### src/rtl/encrypt_sched_if.sv
// Request/response bundle between plaintext requesters, the response consumer
// and the encrypt scheduler. The scheduler takes the slave side.
interface encrypt_sched_if #(
  parameter int unsigned N_REQ  = 2,
  parameter int unsigned M_SIZE = 5,
  parameter int unsigned C_W    = 64
);
  localparam int unsigned ID_W = (N_REQ > 1) ? $clog2(N_REQ) : 1;

  logic [N_REQ-1:0]        req_valid;
  logic [N_REQ*M_SIZE-1:0] req_m;
  logic [N_REQ-1:0]        req_ready;
  logic                    rsp_valid;
  logic                    rsp_ready;
  logic [C_W-1:0]          rsp_c;
  logic [ID_W-1:0]         rsp_id;

  modport master (
    output req_valid, req_m, rsp_ready,
    input  req_ready, rsp_valid, rsp_c, rsp_id
  );

  modport slave (
    input  req_valid, req_m, rsp_ready,
    output req_ready, rsp_valid, rsp_c, rsp_id
  );
endinterface

### src/rtl/encrypt_sched.sv
// Sequencer/arbiter for the single non-pipelined encrypt core: owns the key
// set, seeds the core noise generators after each key load, shares the core
// round-robin between requesters and returns tagged ciphertexts.
module encrypt_sched #(
  parameter int unsigned M_SIZE   = 5,
  parameter int unsigned LAMBDA   = 32,
  parameter int unsigned ETA      = 32,
  parameter int unsigned NU       = 16,
  parameter int unsigned C_W      = (2 * NU > ETA + LAMBDA) ? 2 * NU : ETA + LAMBDA,
  parameter int unsigned N_REQ    = 2,
  parameter int unsigned CORE_LAT = 3,
  parameter int unsigned SEED_CYC = 4
) (
  input  logic              clk,
  input  logic              rst_n,
  input  logic              cfg_we,
  input  logic [ETA-1:0]    cfg_q,
  input  logic [LAMBDA-1:0] cfg_p,
  input  logic [NU-1:0]     cfg_kappa,
  output logic              cfg_ready,
  output logic              cfg_err,
  encrypt_sched_if.slave    bus,
  output logic [ETA-1:0]    core_q,
  output logic [LAMBDA-1:0] core_p,
  output logic [NU-1:0]     core_kappa,
  output logic [M_SIZE-1:0] core_m,
  output logic              core_rand_reset,
  input  logic [C_W-1:0]    core_c,
  output logic [15:0]       jobs_done
);

  localparam int unsigned ID_W    = (N_REQ > 1) ? $clog2(N_REQ) : 1;
  localparam int unsigned SW      = ID_W + 1;
  localparam int unsigned CNT_MAX = (CORE_LAT > SEED_CYC) ? CORE_LAT : SEED_CYC;
  localparam int unsigned CNT_W   = $clog2(CNT_MAX + 1);

  typedef enum logic [2:0] {StUnkeyed, StSeed, StIdle, StRun, StResp} state_e;

  state_e            state_q;
  logic [ID_W-1:0]   ptr_q;
  logic [CNT_W-1:0]  cnt_q;
  logic              rsp_valid_q;
  logic [C_W-1:0]    rsp_c_q;
  logic [ID_W-1:0]   rsp_id_q;

  logic              key_ok;
  logic              cfg_take;
  logic              found;
  logic              accept;
  logic [ID_W-1:0]   grant;
  logic [ID_W-1:0]   ptr_next;
  logic [M_SIZE-1:0] m_sel;

  assign cfg_ready = (state_q == StUnkeyed) || (state_q == StIdle);
  assign key_ok    = (|cfg_q) && (|cfg_p) && (|cfg_kappa);
  assign cfg_take  = cfg_we && cfg_ready;
  // A key load in the same cycle always wins over a pending request.
  assign accept    = (state_q == StIdle) && !cfg_we && found;

  assign bus.req_ready = accept ? (N_REQ'(1) << grant) : '0;
  assign bus.rsp_valid = rsp_valid_q;
  assign bus.rsp_c     = rsp_c_q;
  assign bus.rsp_id    = rsp_id_q;

  // Round-robin search from the pointer upward, plus the granted plaintext slice.
  always_comb begin : p_arb
    logic [SW-1:0] idx;
    logic [SW-1:0] nxt;
    found = 1'b0;
    grant = '0;
    idx   = '0;
    m_sel = '0;
    for (int unsigned k = 0; k < N_REQ; k++) begin
      idx = SW'(ptr_q) + SW'(k);
      if (idx >= SW'(N_REQ)) idx = idx - SW'(N_REQ);
      if (!found && bus.req_valid[idx[ID_W-1:0]]) begin
        found = 1'b1;
        grant = idx[ID_W-1:0];
      end
    end
    for (int unsigned j = 0; j < N_REQ; j++) begin
      if (ID_W'(j) == grant) m_sel = bus.req_m[j*M_SIZE +: M_SIZE];
    end
    nxt = SW'(grant) + SW'(1);
    if (nxt >= SW'(N_REQ)) nxt = '0;
    ptr_next = nxt[ID_W-1:0];
  end

  // Controller FSM with all core-facing and response outputs registered.
  always_ff @(posedge clk or negedge rst_n) begin
    if (!rst_n) begin
      state_q         <= StUnkeyed;
      ptr_q           <= '0;
      cnt_q           <= '0;
      core_q          <= '0;
      core_p          <= '0;
      core_kappa      <= '0;
      core_m          <= '0;
      core_rand_reset <= 1'b1;
      cfg_err         <= 1'b0;
      rsp_valid_q     <= 1'b0;
      rsp_c_q         <= '0;
      rsp_id_q        <= '0;
      jobs_done       <= '0;
    end else begin
      cfg_err <= 1'b0;
      unique case (state_q)
        StUnkeyed, StIdle: begin
          if (cfg_take) begin
            if (!key_ok) begin
              cfg_err <= 1'b1;
            end else begin
              core_q          <= cfg_q;
              core_p          <= cfg_p;
              core_kappa      <= cfg_kappa;
              core_rand_reset <= 1'b1;
              cnt_q           <= CNT_W'(SEED_CYC);
              state_q         <= StSeed;
            end
          end else if (accept) begin
            core_m   <= m_sel;
            rsp_id_q <= grant;
            ptr_q    <= ptr_next;
            cnt_q    <= CNT_W'(CORE_LAT);
            state_q  <= StRun;
          end
        end
        StSeed: begin
          if (cnt_q == CNT_W'(1)) begin
            core_rand_reset <= 1'b0;
            state_q         <= StIdle;
          end else begin
            cnt_q <= cnt_q - CNT_W'(1);
          end
        end
        StRun: begin
          if (cnt_q == CNT_W'(1)) begin
            rsp_c_q     <= core_c;
            rsp_valid_q <= 1'b1;
            state_q     <= StResp;
          end else begin
            cnt_q <= cnt_q - CNT_W'(1);
          end
        end
        StResp: begin
          if (bus.rsp_ready) begin
            rsp_valid_q <= 1'b0;
            jobs_done   <= jobs_done + 16'd1;
            core_m      <= '0;
            state_q     <= StIdle;
          end
        end
        default: state_q <= StUnkeyed;
      endcase
    end
  end

endmodule

### src/flat_wrapper.sv
// flat-port wrapper written by rule: the top's interface ports become plain ports
module encrypt_sched_flat 
#(
  parameter int unsigned M_SIZE   = 5,
  parameter int unsigned LAMBDA   = 32,
  parameter int unsigned ETA      = 32,
  parameter int unsigned NU       = 16,
  parameter int unsigned C_W      = (2 * NU > ETA + LAMBDA) ? 2 * NU : ETA + LAMBDA,
  parameter int unsigned N_REQ    = 2,
  parameter int unsigned CORE_LAT = 3,
  parameter int unsigned SEED_CYC = 4
)
  (clk, rst_n, cfg_we, cfg_q, cfg_p, cfg_kappa, cfg_ready, cfg_err, core_q, core_p, core_kappa, core_m, core_rand_reset, core_c, jobs_done, bus_req_valid, bus_req_m, bus_rsp_ready, bus_req_ready, bus_rsp_valid, bus_rsp_c, bus_rsp_id);
  encrypt_sched_if #(.N_REQ(N_REQ), .M_SIZE(M_SIZE), .C_W(C_W)) bus_i ();
  input  logic clk;
  input  logic rst_n;
  input  logic cfg_we;
  input  logic [ETA-1:0] cfg_q;
  input  logic [LAMBDA-1:0] cfg_p;
  input  logic [NU-1:0] cfg_kappa;
  output logic cfg_ready;
  output logic cfg_err;
  output logic [ETA-1:0] core_q;
  output logic [LAMBDA-1:0] core_p;
  output logic [NU-1:0] core_kappa;
  output logic [M_SIZE-1:0] core_m;
  output logic core_rand_reset;
  input  logic [C_W-1:0] core_c;
  output logic [15:0] jobs_done;
  input wire logic [$bits(bus_i.req_valid)-1:0] bus_req_valid;
  input wire logic [$bits(bus_i.req_m)-1:0] bus_req_m;
  input wire logic [$bits(bus_i.rsp_ready)-1:0] bus_rsp_ready;
  output wire logic [$bits(bus_i.req_ready)-1:0] bus_req_ready;
  output wire logic [$bits(bus_i.rsp_valid)-1:0] bus_rsp_valid;
  output wire logic [$bits(bus_i.rsp_c)-1:0] bus_rsp_c;
  output wire logic [$bits(bus_i.rsp_id)-1:0] bus_rsp_id;
  assign bus_i.req_valid = bus_req_valid;
  assign bus_i.req_m = bus_req_m;
  assign bus_i.rsp_ready = bus_rsp_ready;
  assign bus_req_ready = bus_i.req_ready;
  assign bus_rsp_valid = bus_i.rsp_valid;
  assign bus_rsp_c = bus_i.rsp_c;
  assign bus_rsp_id = bus_i.rsp_id;
  encrypt_sched #(.M_SIZE(M_SIZE), .LAMBDA(LAMBDA), .ETA(ETA), .NU(NU), .C_W(C_W), .N_REQ(N_REQ), .CORE_LAT(CORE_LAT), .SEED_CYC(SEED_CYC)) u_core (.clk(clk), .rst_n(rst_n), .cfg_we(cfg_we), .cfg_q(cfg_q), .cfg_p(cfg_p), .cfg_kappa(cfg_kappa), .cfg_ready(cfg_ready), .cfg_err(cfg_err), .bus(bus_i), .core_q(core_q), .core_p(core_p), .core_kappa(core_kappa), .core_m(core_m), .core_rand_reset(core_rand_reset), .core_c(core_c), .jobs_done(jobs_done));
endmodule
### config.mk
export PLATFORM = asap7
export DESIGN_NAME = encrypt_sched_flat
export DESIGN_NICKNAME = d
export VERILOG_FILES = /design/src/rtl/encrypt_sched_if.sv /design/src/rtl/encrypt_sched.sv /design/src/flat_wrapper.sv
export SDC_FILE = /design/constraint.sdc
export NUM_CORES = 1
export LEC_CHECK = 0
export BUFFER_PORTS_ARGS = -buffer_cell BUFx2_ASAP7_75t_R
export CORE_MARGIN = 1
export CORE_UTILIZATION = 24
export CORNER = TC
export CTS_CLUSTER_DIAMETER = 40
export DETAILED_ROUTE_END_ITERATION = 8
export PLACE_DENSITY = 0.51
export SLEW_MARGIN = 20
export SYNTH_ARGS = -nofsm -noshare
export SYNTH_HDL_FRONTEND = slang
export SYNTH_SLANG_ARGS = --single-unit
### constraint.sdc
# times in ps, capacitances in fF
create_clock -name clk -period 372 [get_ports clk]
set_clock_uncertainty 15 [all_clocks]
set_input_delay 74.4 -clock clk [delete_from_list [all_inputs] [get_ports clk]]
set_output_delay 74.4 -clock clk [all_outputs]
set_load 0.5 [all_outputs]
# After elaboration in Yosys (flattened, before gate mapping)

Cells that the tools add are included.

Add/sub/neg operators: 6
$lt $le $gt $ge: 5
Eq/ne operators: 15
Shifts and indexed selects: 1
Mux-type cells: 38
Bitwise logic cells: 1
Reductions and logical operators: 28

Operators by type and width:

| cell                                                                          | count |
|---|---|
| 32-bit OR reduction                                                           | 2 |
| 3-bit two-way mux                                                             | 9 |
| 5-bit two-way mux                                                             | 4 |
| 1-bit two-way mux                                                             | 19 |
| 16-bit by 1-bit adder with 16-bit output (second input constant)              | 1 |
| 16-bit OR reduction                                                           | 1 |
| 3-bit case mux with 4 select lines                                            | 1 |
| 4-bit AND reduction                                                           | 3 |
| 2-bit by 1-bit inequality test with 1-bit output (second input constant)      | 5 |
| 5-bit case mux with 2 select lines                                            | 1 |
| 3-bit AND reduction                                                           | 3 |
| 2-bit nonzero test                                                            | 4 |
| 3-bit by 1-bit equality test with 1-bit output (second input constant)        | 2 |
| 3-bit by 2-bit equality test with 1-bit output (second input constant)        | 2 |
| 1-bit logical AND                                                             | 6 |
| 2-bit inequality test (second input constant)                                 | 3 |
| 3-bit case mux with 2 select lines                                            | 1 |
| 5-bit AND reduction                                                           | 1 |
| 1-bit by 1-bit adder with 2-bit output (second input constant)                | 2 |
| 2-bit greater-or-equal comparator (second input constant)                     | 2 |
| 1-bit by 2-bit less-than comparator with 1-bit output (second input constant) | 2 |
| 1-bit case mux with 2 select lines                                            | 2 |
| 2-bit AND reduction                                                           | 2 |
| 2-bit OR reduction                                                            | 2 |
| other kinds (12)                                                              | 14 |

Flip-flop bits (word level): 176
Output and inout bits: 172
Word-level logic and storage cells: 107

# Longest topological paths before layout

Gate-level depths: netlist of the first run.

Depth in word-level cells: 12
Depth in mapped cells: 10
Mapped depth without buffers: 6

# Worst setup path after synthesis of the first run

OpenSTA, ideal clock, no wires.

Kind: register to register
Start point: register u_core.state_q[0]
End point: register u_core.jobs_done[15]
Setup time: 24.1 ps
Arrival: 302.4 ps
Data required time: 332.9 ps
Path slack: 30.5 ps
Cell stages (with the launch flop): 7
Buffers on the path: 0
Cell sequence: DFFASRHQNx1 -> NAND2x2 -> OR3x2 -> OR4x2 -> OR3x2 -> OR5x1 -> XNOR2x1

Word-level cells in the longest chain between the ends: 2

Ends and longest elaborated chain:

| item                          | line                 | text |
|---|---|---|
| start, declared               | encrypt_sched.sv:39  | `state_e state_q;` |
| start signal, assigned        | encrypt_sched.sv:92  | `state_q <= StUnkeyed;` |
| start signal, assigned        | encrypt_sched.sv:118 | `state_q <= StSeed;` |
| start signal, assigned        | encrypt_sched.sv:125 | `state_q <= StRun;` |
| 3-bit equality test           | encrypt_sched.sv:107 | `unique case (state_q)` |
| 2-bit AND reduction (no line) | --                   |  |
| end signal, assigned          | encrypt_sched.sv:148 | `jobs_done <= jobs_done + 16'd1;` |
| end, declared                 | encrypt_sched.sv:29  | `output logic [15:0] jobs_done` |

No other way between the ends.
A chain may end at the register's enable or synchronous reset.

# Worst setup path after layout of the first run

Same ends and word-level chain as after synthesis.

==> results of run 1 <==
[cell usage in the layout, fill, tap and decap left out, drive strengths merged, types with 3 or more instances in the layout]
cell type    n
AND4         4
AND3        12
OAI21        5
NOR2        11
OA211        3
AND2        76
OR3         11
BUF        460
NAND2       88
TIEHI      176
OR4         28
OR2          9
INV        190
OA21        84
AOI21        6
AO21        77
DFFASRHQN  176
XNOR2       11
[sequential cells by signal, indices dropped and copies added, names as in the netlist]
signal                  cells
u_core.state_q              3
u_core.core_m               5
u_core.cfg_err              1
u_core.core_p              32
u_core.bus.rsp_valid        1
u_core.core_q              32
u_core.bus.rsp_id           1
u_core.core_rand_reset      1
u_core.bus.rsp_c           64
u_core.ptr_q                1
u_core.cnt_q                3
u_core.core_kappa          16
u_core.jobs_done           16
[through the flow]
step / instance area (um^2) / setup WS, ps / hold slack (ps) / cells / utilization
floorplan: 126 / 30.5 / 32.7 / 1000 / -
global placement: 156 / 19.8 / 43.4 / 1483 / 0.317
detailed placement: 156 / 18.3 / 44.2 / 1483 / 0.317
CTS: 168 / 3.02 / 0.113 / 1591 / 0.343
global route: 169 / 10.0 / 0.124 / 1598 / 0.344
finish: 169 / 17.7 / 5.97 / 1598 / 0.344
[logic make-up (layout without fill, tap and decap cells)]
kind of cell    count (synthesis)  in the layout  synth area share
simple gates                  242            242             0.185
buf+inv                       217            651            0.0893
compound gates                178            178             0.147
flops                         176            176             0.563
xor+xnor                       11             11            0.0153
other cells                     1            176          0.000369
[final cells by class]
cell class                      instances  area (um^2)
Fill cell                            2452          322
Sequential cell                       176         66.7
Multi-Input combinational cell        431         41.3
Timing Repair Buffer                  438         33.4
Inverter                              182         7.99
Tie cell                              176         7.70
Clock buffer                           22         6.04
Tap cell                              164         4.78
Clock inverter                          9         1.11
[timing repair]
item                       CTS  global route
hold endpoints to repair    90             7
setup buffers                4             0
hold buffers                74             7
resized for setup            2             1
pin swaps                    1             0
setup endpoints to repair    2             1
[critical path, delay by kind of cell, from the launching register on]
family	cells	cell delay [ps]
XOR/XNOR	1	14
flip-flops	1	68
AND/OR/NAND/NOR	5	202
buffers and inverters	1	31
[power groups by stage]
| stage | clock network [mW] | registers, mW | logic [mW] |
|---|---|---|---|
| floorplan | 0 | 1.02 | 0.645 |
| global placement | 0 | 1.04 | 1.03 |
| detailed placement | 0 | 1.04 | 1.04 |
| CTS | 0.615 | 1.03 | 1.06 |
| global route | 0.635 | 1.04 | 1.12 |
| finish | 0.601 | 1.03 | 1.05 |
[layer usage]
layer / wire length [um] / vias to the layer above / GRT usage / share of wire
M1: - / 3559 / - / -
M2: 1180 / 5101 / 0.137 / 0.37
M3: 1550 / 519 / 0.134 / 0.48
M4: 267 / 248 / 0.0324 / 0.083
M5: 227 / 0 / 0.0338 / 0.070
M6: 0 / 0 / 0 / 0
M7: 0 / - / 0 / 0
[worst max-delay path by stage]
stage	startpoint	slack [ps]	to
2_1_floorplan	u_core.state_q[0]	31	u_core.jobs_done[15]
3_3_place_gp	cfg_kappa[5]	20	u_core.core_p[20]
3_5_place_dp	cfg_kappa[5]	18	u_core.core_p[20]
4_1_cts	u_core.state_q[2]	3	bus_req_ready[1]
5_1_grt	u_core.state_q[2]	10	bus_req_ready[1]
6_report	u_core.state_q[0]	18	u_core.jobs_done[15]
==> flow_metrics.py, run 1 <==
metrics = {
    "outcome": {
        "status": "completed",
    },
    "global_routing": {
        "grt_overflow": 0,
        "grt_start_max_net_pins": 68,
        "grt_pass1_wl_um": 4950,
        "grt_pass1_vias": 9316,
        "grt.total_usage": 0.0685,
    },
    "floorplanning": {
        "die_x_um": 24.2,
        "io-pin-count": 332,
        "start_util": 0.241,
        "rows": 82,
        "design.core.area_um2": 491,
        "dieArea_um2": 587,
        "die_y_um": 24.2,
    },
    "final_layout": {
        "layout-drive-gt1-share": 0.463,
        "diodes": 0,
        "syn_to_final_growth_pct": 42.6,
        "fin_nets": 1582,
    },
    "clocking": {
        "cts_sinks": 176,
        "cts_buffer_depth": 2,
        "clk_pin_slew_worst_paths_ps": 14,
        "tritoncts": "built",
        "cts-root-buf": "BUFx8",
        "htreeDepth": 4,
        "insertion_delay_ps": 82,
        "numCtsBuffers": 17,
    },
    "yosys": {
        "synth_top_area_cell": "DFFASRHQNx1",
        "synth_cell_types": 28,
        "netlist_top_cells_area": "DFFASRHQNx1 (56%), OA21x2 (7.2%), INVx1 (6.7%)",
        "yosysSeqAreaShare": 0.563,
        "synth-seq-cells": 176,
        "synthArstFlopShare": 1.00,
        "syn_inst": 825,
        "synth_top_area_share": 0.563,
        "synth_most_common_cell": "INVx1",
        "synth_ff_type": "DFFASRHQNx1",
        "syn-mean-instance-area_um2": 0.144,
        "yosysWarnings": 1,
        "synthTopCellsByCount": "INVx1 (181), DFFASRHQNx1 (176), NAND2x1 (87), OA21x2 (84), AO21x1 (77)",
        "syn_area_um2": 119,
    },
    "route": {
        "vias": 9427,
        "first_pass_iters": 4,
        "routedWlPerCell_um": 2.02,
        "drtIter0Drc": 177,
        "viasPerCell": 5.90,
        "drt-total-wl_um": 3230,
        "antenna_left": 0,
        "drc_errors": 0,
    },
    "sta": {
        "finalSetupViolCount": 0,
        "period_share": 0.952,
        "fin_setup_tns_ps": 0,
        "worst_pin_slew_ps": 145,
        "final_hold_viol_count": 0,
        "slew-limit-headroom": 0.548,
        "fmax_mhz": 2820,
        "post-route-min-period_ps": 354,
        "rsz0062_at_grt": "no",
        "slew_violations": 0,
    },
    "setup_path": {
        "reg2reg_slack_ps": 18,
        "max_stage_delay_ps": 68,
        "path_class": "reg -> reg",
        "worstPathCellList": "BUFx3 > NAND2x2 > OR3x2 > OR4x2 > OR3x2 > OR5x1 > XNOR2x1",
        "crit_path_max_fanout": 6,
        "critPathArrivalTime_ps": 399,
        "r2r_end": "u_core.jobs_done[15]",
        "required_ps": 417,
        "slowest_stage": "DFFASRHQNx1",
        "worst_r2r_startpoint": "u_core.state_q[0]",
        "startpoint_type": "flip-flop",
        "r2r_cells": 7,
        "worst_setup_path_end_kind": "flip-flop",
        "crit_top_cell": "OR3x2",
    },
    "placed_design": {
        "portBuffers": 331,
        "hpwl_um": 2500,
        "routabilityCongestion": 0.542,
    },
    "min_path": {
        "min-delay-start": "cfg_p[27]",
        "hold_path_end": "u_core.core_p[27]",
        "min_path_cells": 2,
        "min_path_type": "in -> reg",
    },
    "job": {
        "maxCapViolCount": 0,
    },
    "power": {
        "power_frac_seq": 0.383,
        "clkPwrFrac": 0.224,
        "swShare": 0.310,
        "p_sw_mw": 0.831,
        "comb_power_share": 0.393,
        "powerDensity_nw_per_um2": 15800,
        "fin_total_pwr_mw": 2.68,
        "internal_power_mw": 1.85,
        "leakagePower_nw": 124,
        "vdd_drop_max_uv": 4220,
    },
}
Note: power is estimated with default switching activity, not from simulation.
==> run 2: changes to the inputs <==
--- a/config.mk
+++ b/config.mk
@@ -9,6 +9,7 @@
 export CORE_MARGIN = 1
 export CORE_UTILIZATION = 24
 export CORNER = TC
+export CTS_BUF_LIST = BUFx8_ASAP7_75t_R
 export CTS_CLUSTER_DIAMETER = 40
 export DETAILED_ROUTE_END_ITERATION = 8
 export PLACE_DENSITY = 0.51
==> run 2 against run 1 <==
Core utilization down 1.8 points. Die area unchanged. Hold slack better by 0.51 ps. Routed wire length down 1.4%. Sequential cell count unchanged. Critical path depth unchanged. Largest cell class unchanged. Power down 8.5%. Global-route usage down 0.13 points.
==> flow_metrics.py, run 2 (synthesized netlist as in run 1, its figures left out) <==
metrics = {
    "sta": {
        "finalSetupViolCount": 0,
        "slew_violations": 0,
        "post-route-min-period_ps": 355,
        "hold_slack_ps": 6.48,
        "final_hold_viol_count": 0,
        "slew-limit-headroom": 0.554,
        "fmax_mhz": 2820,
        "period_share": 0.953,
        "fin_setup_tns_ps": 0,
        "worst_pin_slew_ps": 143,
        "rsz0062_at_grt": "no",
    },
    "route": {
        "drtIter0Drc": 159,
        "first_pass_iters": 4,
        "drt-total-wl_um": 3180,
        "routedWlPerCell_um": 2.10,
        "vias": 9066,
        "drc_errors": 0,
        "antenna_left": 0,
        "viasPerCell": 5.98,
    },
    "setup_path": {
        "required_ps": 407,
        "max_stage_delay_ps": 69,
        "worst_setup_path_end_kind": "flip-flop",
        "path_class": "reg -> reg",
        "critPathArrivalTime_ps": 389,
        "slowest_stage": "DFFASRHQNx1",
        "startpoint_type": "flip-flop",
        "reg2reg_slack_ps": 17,
        "crit_path_max_fanout": 7,
        "worstPathCellList": "BUFx3 > NAND2x2 > OR3x2 > OR4x2 > OR3x2 > OR3x1 > XNOR2x2",
        "crit_top_cell": "OR3x2",
    },
    "placed_design": {
        "hpwl_um": 2500,
        "routabilityCongestion": 0.542,
        "dp_cells": 1483,
        "portBuffers": 331,
    },
    "floorplanning": {
        "design.core.area_um2": 491,
        "start_util": 0.241,
        "die_x_um": 24.2,
        "dieArea_um2": 587,
        "rows": 82,
        "io-pin-count": 332,
        "die_y_um": 24.2,
    },
    "power": {
        "vdd_drop_max_uv": 3440,
        "leakagePower_nw": 114,
        "powerDensity_nw_per_um2": 15300,
    },
    "job": {
        "maxCapViolCount": 0,
    },
    "final_layout": {
        "final_core_util": 0.326,
        "fill_cells": 2420,
        "layout-drive-gt1-share": 0.429,
        "syn_to_final_growth_pct": 35.3,
        "fin_nets": 1500,
        "largest_reg_flops": 64,
        "fin_cells": 1516,
        "diodes": 0,
        "final_common_cell": "BUFx2",
        "layout_common_cells": "BUFx2 (331), INVx1 (182), DFFASRHQNx1 (176), TIEHIx1 (176), NAND2x1 (86)",
    },
    "clocking": {
        "tritoncts": "built",
        "cts_sinks": 176,
        "cts_buffer_depth": 2,
        "insertion_delay_ps": 68,
        "htreeDepth": 4,
        "numCtsBuffers": 17,
        "cts-root-buf": "BUFx8",
        "clk_pin_slew_worst_paths_ps": 19,
    },
    "outcome": {
        "status": "completed",
    },
    "min_path": {
        "min_path_type": "in -> async",
    },
    "global_routing": {
        "grt_pass1_wl_um": 4830,
        "grt_pass1_vias": 8875,
        "grt_overflow": 0,
        "grt.total_usage": 0.0672,
        "grt_start_max_net_pins": 68,
    },
}
-- run 2: routing by layer --
| metal | wire (um) | part of all wire | track usage | up-vias |
|---|---|---|---|---|
| M7 | 0 | 0 | 0 | - |
| M6 | 0 | 0 | 0 | 0 |
| M5 | 254 | 0.080 | 0.0365 | 0 |
| M4 | 291 | 0.091 | 0.0336 | 247 |
| M3 | 1470 | 0.46 | 0.127 | 534 |
| M2 | 1170 | 0.37 | 0.136 | 4890 |
| M1 | - | - | - | 3395 |
-- run 2: worst paths after layout --
path                                         from                     end  cells after the start
max                             u_core.state_q[0]     u_core.jobs_done[7]                      7
min                                         rst_n        u_core.core_p[9]                      1
max reg2reg                     u_core.state_q[0]     u_core.jobs_done[7]                      7
min reg2reg                u_core.core_rand_reset  u_core.core_rand_reset                      1
max in group asynchronous                   rst_n    u_core.bus.rsp_c[51]                      2
min in group clk                         cfg_p[6]        u_core.core_p[6]                      2
-- run 2: layout make-up --
| cell class | instances | area [um^2] | share of cell area |
|---|---|---|---|
| flip-flops and latches | 176 | 66.7 | 0.416 |
| tie cells | 176 | 7.70 | 0.0480 |
| clock buffers | 18 | 3.15 | 0.0196 |
| inverters | 182 | 7.99 | 0.0498 |
| well taps | 164 | 4.78 | 0.0298 |
| clock inverters | 13 | 1.31 | 0.00818 |
| multi-input cells | 431 | 41.3 | 0.258 |
| repair buffers | 356 | 27.4 | 0.171 |
-- run 2: worst max-delay path: cells and delay by family, from the launching register on --
kind                   cells  cell delay [ps]
flip-flops                 1               69
buffers and inverters      1               31
XOR/XNOR                   1               30
AND/OR/NAND/NOR            5              188
-- run 2: stage by stage --
stage / setup WS (ps) / power [mW] / area (um^2)
final: 17.3 / 2.45 / 160
after floorplan: 30.5 / 1.67 / 126
after CTS: 4.13 / 2.48 / 160
after global routing: 2.76 / 2.56 / 160
after global placement: 19.8 / 2.07 / 156
after detailed placement: 18.3 / 2.08 / 156
-- run 2: timing repair --
action / CTS / global route
setup endpoints to repair: 1 / 1
setup buffers: 1 / 1
hold buffers: 1 / 0
hold endpoints to repair: 1 / 0
pin swaps: 1 / 0
resized for setup: 2 / 1
-- run 2: where the power goes --
group	switching, mW	total (mW)	internal, mW	leakage, nW
Combinational	0.441	1.03	0.589	76.6
Sequential	0.136	1.02	0.889	31.5
Clock	0.216	0.396	0.180	5.57
Total	0.794	2.45	1.66	114
==> run 3: changes to the inputs <==
--- a/config.mk
+++ b/config.mk
@@ -13,6 +13,7 @@
 export CTS_CLUSTER_DIAMETER = 40
 export DETAILED_ROUTE_END_ITERATION = 8
 export PLACE_DENSITY = 0.51
+export REMOVE_ABC_BUFFERS = 1
 export SLEW_MARGIN = 20
 export SYNTH_ARGS = -nofsm -noshare
 export SYNTH_HDL_FRONTEND = slang
==> run 3 against run 2 <==
Critical path depth is 3 lower. Routed wire length increased by 0.63%. Via count grew 0.14%. Sequential cell count stayed put. Power rose by 0.88%. Die area unchanged.
==> flow_metrics.py, run 3 (synthesized netlist as in run 1, its figures left out) <==
metrics = {
    "outcome": {
        "status": "completed",
    },
    "final_layout": {
        "layout_common_cells": "BUFx2 (332), INVx1 (181), DFFASRHQNx1 (176), TIEHIx1 (176), NAND2x1 (86)",
        "syn_to_final_growth_pct": 36.3,
        "area.sequential_um2": 66.7,
        "largest_reg_flops": 64,
        "layout-drive-gt1-share": 0.431,
        "fin_nets": 1501,
        "stdcell_area_um2": 162,
        "fill_cells": 2412,
        "final_core_util": 0.329,
        "multi_input_area_um2": 41.4,
        "final_common_cell": "BUFx2",
        "diodes": 0,
    },
    "clocking": {
        "cts-root-buf": "BUFx8",
        "insertion_delay_ps": 70,
        "tritoncts": "built",
        "cts_sinks": 176,
        "cts_buffer_depth": 2,
        "clk_pin_slew_worst_paths_ps": 20,
        "htreeDepth": 4,
        "numCtsBuffers": 17,
    },
    "setup_path": {
        "reg2reg_slack_ps": 30,
        "path_class": "reg -> out",
        "worstPathCellList": "INVx1 > OA21x2 > AND3x4 > BUFx2",
        "required_ps": 283,
        "r2r_cells": 8,
        "max_stage_delay_ps": 78,
        "crit_path_max_fanout": 4,
        "critPathArrivalTime_ps": 263,
        "startpoint_type": "flip-flop",
        "slowest_stage": "DFFASRHQNx1",
        "worst_setup_path_end_kind": "output pin",
    },
    "floorplanning": {
        "start_util": 0.241,
        "die_x_um": 24.2,
        "die_y_um": 24.2,
        "design.core.area_um2": 491,
        "dieArea_um2": 587,
        "io-pin-count": 332,
        "rows": 82,
    },
    "route": {
        "vias": 9079,
        "viasPerCell": 5.98,
        "routedWlPerCell_um": 2.11,
        "drc_errors": 0,
        "first_pass_iters": 4,
        "drtIter0Drc": 167,
        "antenna_left": 0,
        "drt-total-wl_um": 3200,
    },
    "job": {
        "maxCapViolCount": 0,
    },
    "global_routing": {
        "grt_pass1_vias": 8612,
        "grt_start_max_net_pins": 73,
        "grt_overflow": 0,
        "grt_pass1_wl_um": 4810,
        "grt.total_usage": 0.0669,
    },
    "sta": {
        "slew-limit-headroom": 0.586,
        "post-route-min-period_ps": 352,
        "final_hold_viol_count": 0,
        "period_share": 0.946,
        "worst_pin_slew_ps": 132,
        "finalSetupViolCount": 0,
        "rsz0062_at_grt": "no",
        "slew_violations": 0,
        "fmax_mhz": 2840,
    },
    "placed_design": {
        "portBuffers": 331,
        "place_area_um2": 156,
        "routabilityCongestion": 0.557,
        "hpwl_um": 2500,
    },
    "power": {
        "vdd_drop_max_uv": 3730,
        "leakagePower_nw": 115,
        "powerDensity_nw_per_um2": 15300,
    },
    "min_path": {
        "min_path_cells": 2,
        "min_path_type": "in -> reg",
    },
}
## run 3: power breakdown
| group | total, mW | internal [mW] | switching, mW | leakage (nW) |
|---|---|---|---|---|
| registers | 1.03 | 0.888 | 0.140 | 31.5 |
| clock network | 0.412 | 0.184 | 0.228 | 5.84 |
| logic | 1.03 | 0.593 | 0.440 | 77.4 |
| total | 2.47 | 1.67 | 0.807 | 115 |
## run 3: what timing repair did
item,CTS,global route
hold buffers,1,1
hold endpoints to repair,1,5
setup endpoints to repair,2,2
setup buffers,1,1
resized for setup,2,2
## run 3: layout make-up
type,instances,share of cell area
flip-flops and latches,176,0.413
multi-input cells,431,0.256
repair buffers,357,0.171
inverters,182,0.0494
tie cells,176,0.0476
well taps,164,0.0296
clock buffers,18,0.0195
clock inverters,14,0.0134
## run 3: worst max-delay path, delay by kind of cell (launching register included)
family | cells | cell delay (ps)
compound gates | 1 | 35
buf+inv | 2 | 49
flops | 1 | 78
simple gates | 1 | 31
## run 3: path summary, 6_finish.rpt
kind / start / end
max: u_core.state_q[1] / bus_req_ready[1]
min: cfg_q[3] / u_core.core_q[3]
max reg2reg: u_core.state_q[0] / u_core.core_p[10]
min reg2reg: u_core.core_rand_reset / u_core.core_rand_reset
max in group asynchronous: rst_n / u_core.bus.rsp_c[31]
min in group asynchronous: rst_n / u_core.bus.rsp_c[36]
## run 3: layer usage
layer / vias to the layer above / GRT usage / routed length, um
M6: 0 / 0 / 0
M4: 166 / 0.0379 / 387
M2: 4945 / 0.152 / 1280
M7: - / 0 / 0
M5: 0 / 0.0278 / 159
M3: 567 / 0.115 / 1370
M1: 3401 / - / -
## run 3: through the flow
stage / instances / hold slack [ps] / setup slack (ps) / setup TNS, ps / power [mW]
after floorplan: 965 / 32.7 / -472 / -54309 / 1.68
after global placement: 1483 / 44.0 / 13.3 / 0 / 2.08
after detailed placement: 1483 / 44.9 / 12.7 / 0 / 2.08
after CTS: 1517 / 1.63 / 1.94 / 0 / 2.50
after global routing: 1518 / 2.70 / 3.07 / 0 / 2.59
final: 1518 / 10.8 / 20.0 / 0 / 2.47
